`src/rtl/seg7_capture_if.sv`:
```
// Seven-segment scan lines from the display driver plus the recovered frame and status.
interface seg7_capture_if #(
  parameter int CNT_W = 8
);
  logic [7:0]       AN;
  logic [6:0]       Cnode;
  logic             dp;
  logic [31:0]      bits;
  logic [7:0]       dp_bits;
  logic [7:0]       seen;
  logic             frame_done;
  logic             bad_glyph;
  logic [CNT_W-1:0] err_cnt;

  modport master (
    output AN, Cnode, dp,
    input  bits, dp_bits, seen, frame_done, bad_glyph, err_cnt
  );

  modport slave (
    input  AN, Cnode, dp,
    output bits, dp_bits, seen, frame_done, bad_glyph, err_cnt
  );
endinterface

```
`src/rtl/seg7_capture.sv`:
```
// Recovers 32-bit hex frames from a scanned 8-digit seven-segment display.
// Capture SETTLE_CYCLES+2 cycles after a digit appears, frame load one cycle later; passive monitor, no backpressure.
module seg7_capture #(
  parameter int SETTLE_CYCLES = 4,
  parameter int CNT_W         = 8
) (
  input logic          clk,
  input logic          rst_n,
  seg7_capture_if.slave bus
);

  typedef enum logic [1:0] {IDLE, SETTLE, SAMPLE, HOLD} state_t;

  localparam logic [CNT_W-1:0] STAB_MAX = CNT_W'(SETTLE_CYCLES);
  localparam logic [CNT_W-1:0] STAB_THR = CNT_W'(SETTLE_CYCLES - 1);

  state_t           state_q;
  logic [15:0]      in_q;
  logic [15:0]      prev_q;
  logic [CNT_W-1:0] stab_cnt;
  logic [31:0]      shadow_q;
  logic [7:0]       shadow_dp_q;
  logic [7:0]       seen_q;
  logic             frame_pend;
  logic [31:0]      bits_q;
  logic [7:0]       dp_bits_q;
  logic             frame_done_q;
  logic             bad_glyph_q;
  logic [CNT_W-1:0] err_cnt_q;

  logic       changed;
  logic [7:0] an_sel;
  logic       an_valid;
  logic [2:0] dig_idx;
  logic       glyph_ok;
  logic [3:0] glyph_val;
  logic [7:0] seen_upd;

  assign changed  = (in_q != prev_q);
  assign an_sel   = ~in_q[15:8];
  assign an_valid = (an_sel != 8'h00) && ((an_sel & (an_sel - 8'h01)) == 8'h00);

  // Capture reads prev_q: in the SAMPLE cycle it always holds the value that was proven stable.
  always_comb begin
    dig_idx = 3'd0;
    for (int i = 0; i < 8; i++) begin
      if (!prev_q[8+i]) dig_idx = 3'(i);
    end
    glyph_ok  = 1'b1;
    glyph_val = 4'h0;
    case (prev_q[7:1])
      7'h40: glyph_val = 4'h0;
      7'h79: glyph_val = 4'h1;
      7'h24: glyph_val = 4'h2;
      7'h30: glyph_val = 4'h3;
      7'h19: glyph_val = 4'h4;
      7'h12: glyph_val = 4'h5;
      7'h02: glyph_val = 4'h6;
      7'h78: glyph_val = 4'h7;
      7'h00: glyph_val = 4'h8;
      7'h10: glyph_val = 4'h9;
      7'h08: glyph_val = 4'hA;
      7'h03: glyph_val = 4'hB;
      7'h46: glyph_val = 4'hC;
      7'h21: glyph_val = 4'hD;
      7'h06: glyph_val = 4'hE;
      7'h0E: glyph_val = 4'hF;
      default: glyph_ok = 1'b0;
    endcase
    seen_upd = seen_q | (8'h01 << dig_idx);
  end

  always_ff @(posedge clk) begin
    if (rst_n) begin
      state_q      <= IDLE;
      in_q         <= '0;
      prev_q       <= '0;
      stab_cnt     <= '0;
      shadow_q     <= '0;
      shadow_dp_q  <= '0;
      seen_q       <= '0;
      frame_pend   <= 1'b0;
      bits_q       <= '0;
      dp_bits_q    <= '0;
      frame_done_q <= 1'b0;
      bad_glyph_q  <= 1'b0;
      err_cnt_q    <= '0;
    end else begin
      in_q   <= {bus.AN, bus.Cnode, bus.dp};
      prev_q <= in_q;

      if (changed)                stab_cnt <= '0;
      else if (stab_cnt < STAB_MAX) stab_cnt <= stab_cnt + 1'b1;

      frame_done_q <= 1'b0;
      bad_glyph_q  <= 1'b0;

      if (frame_pend) begin
        bits_q       <= shadow_q;
        dp_bits_q    <= shadow_dp_q;
        frame_done_q <= 1'b1;
        seen_q       <= '0;
        frame_pend   <= 1'b0;
      end

      case (state_q)
        IDLE: begin
          if (an_valid) state_q <= SETTLE;
        end
        SETTLE: begin
          if (!an_valid || changed)     state_q <= IDLE;
          else if (stab_cnt >= STAB_THR) state_q <= SAMPLE;
        end
        SAMPLE: begin
          // A change landing during SAMPLE must not be swallowed by HOLD.
          if (changed) state_q <= an_valid ? SETTLE : IDLE;
          else         state_q <= HOLD;
          if (glyph_ok) begin
            shadow_q[{dig_idx, 2'b00} +: 4] <= glyph_val;
            shadow_dp_q[dig_idx]            <= ~prev_q[0];
            seen_q                          <= seen_upd;
            if (&seen_upd) frame_pend <= 1'b1;
          end else begin
            bad_glyph_q <= 1'b1;
            if (err_cnt_q != '1) err_cnt_q <= err_cnt_q + 1'b1;
          end
        end
        HOLD: begin
          if (changed) state_q <= an_valid ? SETTLE : IDLE;
        end
        default: state_q <= IDLE;
      endcase
    end
  end

  assign bus.bits       = bits_q;
  assign bus.dp_bits    = dp_bits_q;
  assign bus.seen       = seen_q;
  assign bus.frame_done = frame_done_q;
  assign bus.bad_glyph  = bad_glyph_q;
  assign bus.err_cnt    = err_cnt_q;

endmodule

```
`src/flat_wrapper.sv`:
```
// flat-port wrapper written by rule: the top's interface ports become plain ports
module seg7_capture_flat 
#(
  parameter int SETTLE_CYCLES = 4,
  parameter int CNT_W         = 8
)
  (clk, rst_n, bus_AN, bus_Cnode, bus_dp, bus_bits, bus_dp_bits, bus_seen, bus_frame_done, bus_bad_glyph, bus_err_cnt);
  seg7_capture_if #(.CNT_W(CNT_W)) bus_i ();
  input logic clk;
  input logic rst_n;
  input wire logic [$bits(bus_i.AN)-1:0] bus_AN;
  input wire logic [$bits(bus_i.Cnode)-1:0] bus_Cnode;
  input wire logic [$bits(bus_i.dp)-1:0] bus_dp;
  output wire logic [$bits(bus_i.bits)-1:0] bus_bits;
  output wire logic [$bits(bus_i.dp_bits)-1:0] bus_dp_bits;
  output wire logic [$bits(bus_i.seen)-1:0] bus_seen;
  output wire logic [$bits(bus_i.frame_done)-1:0] bus_frame_done;
  output wire logic [$bits(bus_i.bad_glyph)-1:0] bus_bad_glyph;
  output wire logic [$bits(bus_i.err_cnt)-1:0] bus_err_cnt;
  assign bus_i.AN = bus_AN;
  assign bus_i.Cnode = bus_Cnode;
  assign bus_i.dp = bus_dp;
  assign bus_bits = bus_i.bits;
  assign bus_dp_bits = bus_i.dp_bits;
  assign bus_seen = bus_i.seen;
  assign bus_frame_done = bus_i.frame_done;
  assign bus_bad_glyph = bus_i.bad_glyph;
  assign bus_err_cnt = bus_i.err_cnt;
  seg7_capture #(.SETTLE_CYCLES(SETTLE_CYCLES), .CNT_W(CNT_W)) u_core (.clk(clk), .rst_n(rst_n), .bus(bus_i));
endmodule
```
`config.mk`:
```
export PLATFORM = asap7
export DESIGN_NAME = seg7_capture_flat
export DESIGN_NICKNAME = d
export VERILOG_FILES = /design/src/rtl/seg7_capture_if.sv /design/src/rtl/seg7_capture.sv /design/src/flat_wrapper.sv
export SDC_FILE = /design/constraint.sdc
export NUM_CORES = 1
export LEC_CHECK = 0
export BUFFER_PORTS_ARGS = -buffer_cell BUFx2_ASAP7_75t_R
export CORE_MARGIN = 1.5
export CORE_UTILIZATION = 59
export CORNER = BC
export DETAILED_ROUTE_END_ITERATION = 6
export GPL_TIMING_DRIVEN = 0
export PLACE_DENSITY_LB_ADDON = 0.1
export RECOVER_POWER = 25
export SLEW_MARGIN = 20
export SYNTH_ARGS = -nofsm -noshare
export SYNTH_HDL_FRONTEND = slang
export SYNTH_SLANG_ARGS = --single-unit
```
`constraint.sdc`:
```
# times in ps, capacitances in fF
create_clock -name clk -period 257 [get_ports clk]
set_input_delay 38.55 -clock clk [delete_from_list [all_inputs] [get_ports clk]]
set_output_delay 38.55 -clock clk [all_outputs]
set_load 1 [all_outputs]
```
==> impl_metrics.csv, run 1 <==
group,metric,value,unit
sta,drv_slew,0,
route,firstDrtPassIters,4,
global_route,grtUsageTotal,9.259,%
setup_path,reg2reg_depth,9,
clock_tree,cts_resized,0,
cells_and_area,instances_no_fill,955,
synthesis,synthTopCellsByCount,"DFFHQNx1, INVx1, NOR2x1",
run_status,status,"finished clean",
power,p_leak,71.55,nW
synthesis,yosysWarnings,1,
sta,fmax,3.997,GHz
route,wl_m2,677,um
setup_path,r2r_end,"u_core.bus.seen[6]",
route,drtIter0Drc,117,
cells_and_area,fillerInstances,790,
route,routed-via-count,6554,
global_route,grt_max_degree,17,
cells_and_area,area_delta_synth_final,16.49,%
route,drc,0,
placed_design,gp_congestion,0.6054,
sta,skew,3.946,ps
clock_tree,postCtsSetupBuffers,0,
cells_and_area,drive_gt1_share,36.04,%
global_route,grt_pass1_wl,2938,um
route,routed_wirelength,1843,um
worst_hold_path,hold_path_startpoint,"rst_n",
setup_path,r2r-start,"u_core.prev_q[3]",
floorplanning,core-area,155.6,um2
clock_tree,cts_buffers,17,
route,wl_m4,159,um
synthesis,netlist_instances,726,
clock_tree,cts_buffer_depth,2,
setup_path,critPathLaunchType,"flop",
synthesis,syn_area,93.56,um2
clock_tree,cts_tree,"done",
placed_design,dp_hpwl,1396,um
setup_path,path_max_fanout,10,
synthesis,synthDistinctLibCells,35,
sta,hold_viol,0,
global_route,grt_pass1_vias,6200,
sta,finalSetupViolCount,0,
synthesis,synthArstFlopShare,0,%
setup_path,crit_type,"reg -> reg",
placed_design,place_ws,6.402,ps
setup_path,r2r_slack,7,ps
floorplanning,die_area,243.1,um2
sta,min_period_over_period,97.35,%
floorplanning,io_pins,76,
setup_path,crit_path_end_kind,"flop",
clock_tree,clk_pin_slew,11,ps
placed_design,placed_cell_area,101.6,um2
route,wire_per_inst,1.930,um
clock_tree,clockRootBuffer,"BUFx4",
sta,grt_setup_unrepaired,"false",
cells_and_area,fin_area,109.0,um2
clock_tree,numClockSinks,141,
global_route,gr-total-overflow,0,
placed_design,port-buffer-count,74,
sta,min_period,250.2,ps
cells_and_area,final_nets,869,
worst_hold_path,hold_depth,3,
cells_and_area,multi_input_area,43.08,um2
synthesis,synth_area_leaders,"DFFHQNx1, OA211x2, NOR2x1",
clock_tree,htree_levels,4,
setup_path,cp_data_required_time,304,ps
clock_tree,cts_hold_buf,32,
worst_hold_path,hp-class,"in -> reg",
power,peakVddDrop,6.958,mV
route,wl_m3,963,um
synthesis,synth_top_area_share,43.95,%
floorplanning,rows,46,
placed_design,dp.cells,892,
synthesis,post-synth-top-count-cell,"DFFHQNx1",
power,p_per_area,16530,mW/mm2
floorplanning,die_w,15.59,um
floorplanning,die_y,15.59,um
synthesis,yosys_register_bits,141,
sta,slew_headroom,76.86,%
worst_hold_path,min_to,"u_core.bus.bad_glyph",
synthesis,synth-main-ff-cell,"DFFHQNx1",
power,finalPower,1.802,mW
sta,tightest_slew,74.04,ps
synthesis,syn_area_per_cell,0.1289,um2
synthesis,synth-seq-area-share,43.95,%
route,avgViaCountPerCell,6.863,
sta,finalSetupTns,0,ps
run,cap_violations,0,
setup_path,cp.arrival,297,ps
cells_and_area,antenna_cells,0,
clock_tree,clock_latency,63,ps
synthesis,synth_top_area_cell,"DFFHQNx1",
sta,setup_ws,6.818,ps
cells_and_area,seq_area,41.12,um2
synthesis,syn_nets,744,
floorplanning,start_util,60.13,%
route,antenna_left,0,
-- worst max-delay path, stage by stage (launching register included) --
cell	delay [ps]
DFFHQNx1	45
BUFx3	24
AND2x2	19
AND4x1	29
AO211x2	20
OR5x1	15
BUFx6f	16
BUFx12f	14
AOI21x1	28
OAI22x1	20
-- cells by family after synthesis --
logic type / synth area share (%)
AND/OR/NAND/NOR: 25.65
buffers and inverters: 10.00
flip-flops: 43.95
AO/OA/AOI/OAI: 16.99
XOR/XNOR: 3.273
adder cells (fa/ha/maj): 0.1403
-- through the flow --
step           utilization [%]  hold WS, ps
2_1_floorplan                -        34.55
3_3_place_gp             65.32        36.13
3_5_place_dp             65.32        35.84
4_1_cts                  70.04        2.001
5_1_grt                  70.04        1.376
6_report                 70.04        3.887
-- flip-flops by register name, indices dropped and copies added, names as in the netlist --
| register | cells |
|---|---|
| u_core.bus.bits | 32 |
| u_core.shadow_q | 32 |
| u_core.in_q | 16 |
| u_core.prev_q | 16 |
| u_core.bus.dp_bits | 8 |
| u_core.bus.err_cnt | 8 |
| u_core.bus.seen | 8 |
| u_core.shadow_dp_q | 8 |
| u_core.stab_cnt | 8 |
| u_core.state_q | 2 |
| u_core.bus.bad_glyph | 1 |
| u_core.bus.frame_done | 1 |
| u_core.frame_pend | 1 |
-- worst max path at each step --
stage / cells after the start / to / from / slack [ps]
after floorplan: 8 / u_core.shadow_dp_q[2] / u_core.prev_q[3] / 24
after global placement: 8 / u_core.shadow_dp_q[2] / u_core.prev_q[3] / 9
after detailed placement: 8 / u_core.shadow_dp_q[2] / u_core.prev_q[3] / 6
after CTS: 9 / u_core.bus.seen[0] / u_core.prev_q[3] / 10
after global routing: 9 / u_core.bus.seen[1] / u_core.prev_q[3] / 0.2
final: 9 / u_core.bus.seen[6] / u_core.prev_q[3] / 7
-- area by class of cell --
cell class / count / area share, %
buffer: 48 / 3.773
clock buffer: 28 / 4.348
clock inverter: 3 / 0.2542
inverter: 120 / 4.816
multi-input combinational: 417 / 39.53
sequential: 141 / 37.73
tap: 92 / 2.462
timing repair buffer: 106 / 7.090
-- report_power, final --
part	switching [mW]	internal [mW]	total (mW)
combinational	0.0761	0.0625	0.139
clock	0.318	0.501	0.819
sequential	0.00816	0.836	0.844
total	0.402	1.40	1.80
-- routing by layer --
layer	track usage (%)	share of wire (%)	vias to the layer above
M1	-	-	2652
M2	19.00	37	3467
M3	20.35	52	369
M4	3.143	8.6	66
M5	2.225	2.3	0
M6	0	0	0
M7	0	0	-
-- placed cells by master, fill, tap and decap left out, types with 7 or more instances in the layout --
cell type	count
AND2x2	23
AND3x1	27
AND4x1	23
AO21x1	46
AOI21x1	7
BUFx10	16
BUFx2	148
DFFHQNx1	141
INVx1	120
NAND2x1	51
NOR2x1	69
OA211x2	55
OR2x2	16
OR3x1	17
OR4x1	17
OR5x1	8
XOR2x2	16
Note: power is estimated with default switching activity, not from simulation.
==> inputs of run 2 (changes only) <==
Settings changed: CORE_MARGIN 1.5 to not set.
==> run 2 against run 1 <==
Compared with the run above: total power increased by 8.9%; wire length decreased by 2.3%; cell count increased by 0.10%; largest cell class unchanged; register-to-register slack about the same; count of clock-buffer cells in the layout decreased by 3; first-iteration DRC count increased by 28%; core utilization increased by 0.87 points; sequential cell count unchanged; worst hold slack got worse by 1.0 ps; combinational power about the same; design area increased by 1.2%; non-clock buffer count unchanged.
==> impl_metrics.csv, run 2 (synthesized netlist as in run 1, its figures left out) <==
group,metric,value,unit
floorplanning,die_y,14.59,um
setup_path,critPathLaunchType,"flop",
clock_tree,cts_tree,"done",
power,peakVddDrop,6.545,mV
route,routed-via-count,6468,
sta,min_period,250.3,ps
setup_path,cp_data_required_time,310,ps
cells_and_area,drive_gt1_share,36.11,%
sta,hold_ws,2.878,ps
power,p_int,1.522,mW
placed_design,dp_hpwl,1342,um
cells_and_area,area_delta_synth_final,17.94,%
clock_tree,clockRootBuffer,"BUFx4",
route,wire_per_inst,1.884,um
cells_and_area,final_nets,869,
clock_tree,clk_pin_slew,12,ps
setup_path,cp.arrival,303,ps
run_status,status,"finished clean",
clock_tree,numClockSinks,141,
global_route,grt_max_degree,17,
sta,fmax,3.996,GHz
power,p_sw_share,22.41,%
cells_and_area,fillerInstances,779,
clock_tree,cts_buffers,17,
cells_and_area,layout_commonest_cell,"BUFx2",
setup_path,critPathBufInv,2,
setup_path,crit_type,"reg -> reg",
floorplanning,die_area,212.9,um2
worst_hold_path,hp-class,"in -> reg",
clock_tree,htree_levels,4,
sta,hold_viol,0,
run,cap_violations,0,
route,avgViaCountPerCell,6.766,
sta,grt_setup_unrepaired,"false",
global_route,grt_pass1_wl,2889,um
sta,finalSetupTns,0,ps
setup_path,path_max_fanout,10,
placed_design,port-buffer-count,74,
sta,skew,3.766,ps
power,p_comb_share,7.1,%
power,seqPwrFrac,43.0,%
clock_tree,clock_latency,62,ps
floorplanning,start_util,60.13,%
floorplanning,core-area,155.6,um2
sta,finalSetupViolCount,0,
route,routed_wirelength,1801,um
cells_and_area,antenna_cells,0,
power,p_clk_share,50.0,%
sta,tightest_slew,73.54,ps
route,drtIter0Drc,150,
global_route,gr-total-overflow,0,
route,drc,0,
setup_path,cp_slowest_cell,"DFFHQNx1",
sta,min_period_over_period,97.38,%
route,antenna_left,0,
power,p_per_area,17780,mW/mm2
setup_path,max_stage_delay,45,ps
clock_tree,postCtsSetupBuffers,0,
placed_design,gp_congestion,0.6053,
global_route,grtUsageTotal,10.56,%
clock_tree,cts_buffer_depth,2,
power,p_leak,72.85,nW
floorplanning,rows,46,
cells_and_area,mostFrequentLayoutCells,"BUFx2, DFFHQNx1, INVx1",
sta,drv_slew,0,
route,firstDrtPassIters,4,
global_route,grt_pass1_vias,6071,
sta,slew_headroom,77.02,%
setup_path,cpMostUsedCell,"BUFx3",
floorplanning,io_pins,76,
setup_path,path_cells,"BUFx3, NAND2x1, OR5x1, AO21x1, AND5x1, BUFx3, NOR3x1, OA211x2",
floorplanning,die_w,14.59,um
power,power_switching,0.4397,mW
setup_path,cp_top_family,"simple AND/OR/NAND/NOR gates",
setup_path,crit_path_end_kind,"flop",
[run 2: worst reg2reg max path, stage by stage, from the launching register on]
cell and delay [ps]:
DFFHQNx1 45, BUFx3 24, NAND2x1 10, OR5x1 39
AO21x1 19, AND5x1 29, BUFx3 30, NOR3x1 22
OA211x2 24
[run 2: power by group through the flow]
stage,Combinational (mW),Clock (mW),Sequential [mW]
2_1_floorplan,0.106,0,0.868
3_3_place_gp,0.125,0,0.868
3_5_place_dp,0.127,0,0.869
4_1_cts,0.137,0.985,0.843
5_1_grt,0.143,1.01,0.843
6_report,0.139,0.980,0.843
[run 2: path summary, 6_finish.rpt]
check / startpoint / endpoint / slack, ps / cells past startpoint
hold reg to reg: u_core.in_q[2] / u_core.prev_q[2] / 37 / 1
setup reg to reg: u_core.prev_q[3] / u_core.shadow_dp_q[2] / 7 / 8
hold / removal: rst_n / u_core.bus.bad_glyph / 3 / 3
setup / recovery: u_core.prev_q[3] / u_core.shadow_dp_q[2] / 7 / 8
[run 2: timing repair]
item,CTS,global route
hold buffers,32,0
gates resized for setup,0,0
hold endpoints to repair,16,0
[run 2: final cells by class]
| cell class | count | area (um2) | share of cell area [%] |
|---|---|---|---|
| sequential | 141 | 41.12 | 37.26 |
| clock buffer | 25 | 5.482 | 4.968 |
| tap | 92 | 2.683 | 2.431 |
| inverter | 120 | 5.249 | 4.757 |
| buffer | 48 | 4.112 | 3.726 |
| timing repair buffer | 106 | 7.727 | 7.003 |
| clock inverter | 7 | 0.8894 | 0.8060 |
| multi-input combinational | 417 | 43.08 | 39.05 |
[run 2: routing by layer]
| layer | track usage, % | wire, um | vias to the layer above |
|---|---|---|---|
| M1 | - | - | 2653 |
| M2 | 22.82 | 667 | 3411 |
| M3 | 22.39 | 933 | 340 |
| M4 | 2.916 | 148 | 64 |
| M5 | 3.098 | 51 | 0 |
| M6 | 0 | 0 | 0 |
| M7 | 0 | 0 | - |
[run 2: through the flow]
step | util [%] | instance area [um2] | instances | setup WS [ps] | power (mW)
CTS | 70.91 | 110.3 | 956 | 8.547 | 1.965
detailed placement | 65.32 | 101.6 | 892 | 6.352 | 0.9953
global route | 70.91 | 110.3 | 956 | 0.6953 | 1.997
floorplan | - | 93.56 | 726 | 24.40 | 0.9737
finish | 70.91 | 110.3 | 956 | 6.743 | 1.962
global placement | 65.32 | 101.6 | 892 | 8.546 | 0.9935
==> inputs of run 3 (changes only) <==
Settings changed: CORE_UTILIZATION 59 to 60, REMOVE_ABC_BUFFERS set to 1.
Clock period 257 ps to 290 ps, I/O delays scaled along.
==> run 3 against run 2 <==
Compared with the run above: die area decreased by 1.4%; first-iteration DRC count rose by 18%; wire length fell by 13%; worst hold slack gained 2.5 ps; design area is 4.6% lower; critical path type is now in -> reg; critical path depth fell by 1; non-clock buffer count is 58 lower; cell count is 6.4% lower; sequential cell count stayed put; sequential share of layout area rose by 1.8 points; clock power shrank 28%; largest cell class unchanged; largest power group is now sequential cells; the flow now finishes with violations (setup timing).
==> impl_metrics.csv, run 3 (synthesized netlist as in run 1, its figures left out) <==
group,metric,value,unit
run,cap_violations,0,
route,drtIter0Drc,177,
cells_and_area,instances_no_fill,895,
cells_and_area,antenna_cells,0,
global_route,grt_pass1_vias,5782,
global_route,gr-total-overflow,0,
cells_and_area,fillerInstances,783,
sta,min_period,309.7,ps
clock_tree,cts_buffer_depth,2,
cells_and_area,layout_commonest_cell,"DFFHQNx1",
floorplanning,rows,45,
power,finalPower,1.556,mW
route,wire_per_inst,1.759,um
setup_path,crit_path_end_kind,"flop",
clock_tree,clock_latency,61,ps
placed_design,port-buffer-count,75,
clock_tree,cts_tree,"done",
cells_and_area,area_delta_synth_final,12.47,%
cells_and_area,fin_util,69.73,%
route,drc,0,
sta,drv_slew,0,
setup_path,crit_type,"in -> reg",
power,p_per_area,14780,mW/mm2
sta,tightest_slew,119.2,ps
placed_design,dp_hpwl,1080,um
sta,finalSetupViolCount,30,
floorplanning,io_pins,76,
power,peakVddDrop,6.012,mV
sta,setup_ws,-19.74,ps
setup_path,path_cells,"BUFx2, BUFx2, INVx2, BUFx16f, OA31x2, AND4x1, AO21x1",
setup_path,reg2reg_depth,6,
clock_tree,numClockSinks,141,
run_status,violations,"setup timing",
route,routed-via-count,6142,
global_route,grt_pass1_wl,2612,um
route,firstDrtPassIters,4,
clock_tree,clk_pin_slew,11,ps
cells_and_area,final_nets,812,
setup_path,cp_slowest_cell,"BUFx2",
worst_hold_path,hp-class,"in -> reg",
setup_path,critPathLaunchType,"input pin",
setup_path,cp_data_required_time,343,ps
setup_path,cp.arrival,363,ps
global_route,grtUsageTotal,9.474,%
run_status,status,"finished, violations left",
sta,grt_setup_unrepaired,"false",
clock_tree,htree_levels,4,
route,antenna_left,0,
setup_path,max_stage_delay,61,ps
floorplanning,die_y,14.49,um
clock_tree,postCtsSetupBuffers,0,
setup_path,path_max_fanout,57,
global_route,grt_max_degree,58,
sta,skew,3.405,ps
route,avgViaCountPerCell,6.863,
sta,min_period_over_period,106.8,%
placed_design,gp_congestion,0.5418,
sta,hold_ws,5.394,ps
setup_path,cpMostUsedCell,"BUFx2",
floorplanning,die_w,14.49,um
clock_tree,clockRootBuffer,"BUFx4",
cells_and_area,drive_gt1_share,31.68,%
worst_hold_path,hold_depth,3,
floorplanning,core-area,150.9,um2
sta,fmax,3.229,GHz
floorplanning,start_util,62.00,%
floorplanning,die_area,209.9,um2
placed_design,place_ws,-61.86,ps
cells_and_area,mostFrequentLayoutCells,"DFFHQNx1, INVx1, BUFx2",
sta,hold_viol,0,
route,routed_wirelength,1574,um
power,p_leak,69.05,nW
sta,slew_headroom,62.76,%
placed_design,dp.cells,848,
clock_tree,cts_buffers,17,
run 3: changes by cell type in the layout (fill, tap and decap cells not counted), sizes merged:
cell and change:
BUF -57, CKINVDC -1, INV -2, OR5 +1
run 3: through the flow:
step	instance area (um2)	TNS [ps]
finish	105.2	-278.2
floorplan	89.45	-757.8
global placement	97.54	-18680
global route	105.2	0
CTS	105.5	0
detailed placement	99.17	-2306
run 3: repair_timing:
item / 4_1_cts / 5_1_grt
endpoints found under the hold margin: 16 / 0
hold buffers: 16 / 0
resized for setup: 2 / 0
setup endpoints to repair: 53 / 0
run 3: per-layer routing:
layer  vias to the layer above  routed length [um]  GRT usage, %
M6                           0                   0             0
M4                          50                 127         2.942
M3                         296                 808         19.99
M7                           -                   0             0
M1                        2541                   -             -
M5                           0                  35         2.790
M2                        3255                 602         20.26
run 3: cell type report:
class                           count  area, um2  share of cell area [%]
Multi-Input combinational cell    418      43.39                   41.24
Sequential cell                   141      41.12                   39.07
Timing Repair Buffer               96      7.990                   7.593
Inverter                          120      5.263                   5.002
Clock buffer                       26      4.520                   4.295
Tap cell                           90      2.624                   2.494
Clock inverter                      4     0.3208                  0.3048
run 3: where the power goes:
part           leakage (nW)  switching, mW  internal, mW
Clock                  4.37          0.281         0.425
Combinational          41.5         0.0546        0.0405
Sequential             23.1         0.0137         0.741
Total                  69.0          0.350          1.21
run 3: worst max-delay path, delay by kind of cell:
family | cells | cell delay (ps)
buffers and inverters | 4 | 179
AOI/OAI and AO/OA | 2 | 70
and+or+nand+nor | 1 | 19
run 3: worst paths after layout:
path / endpoint / start / slack, ps
worst min register to register: u_core.stab_cnt[2] / u_core.stab_cnt[2] / 36
worst max register to register: u_core.bus.seen[7] / u_core.prev_q[3] / 7
worst min-delay path: u_core.in_q[8] / bus_AN[0] / 5
worst max-delay path: u_core.shadow_q[15] / rst_n / -20
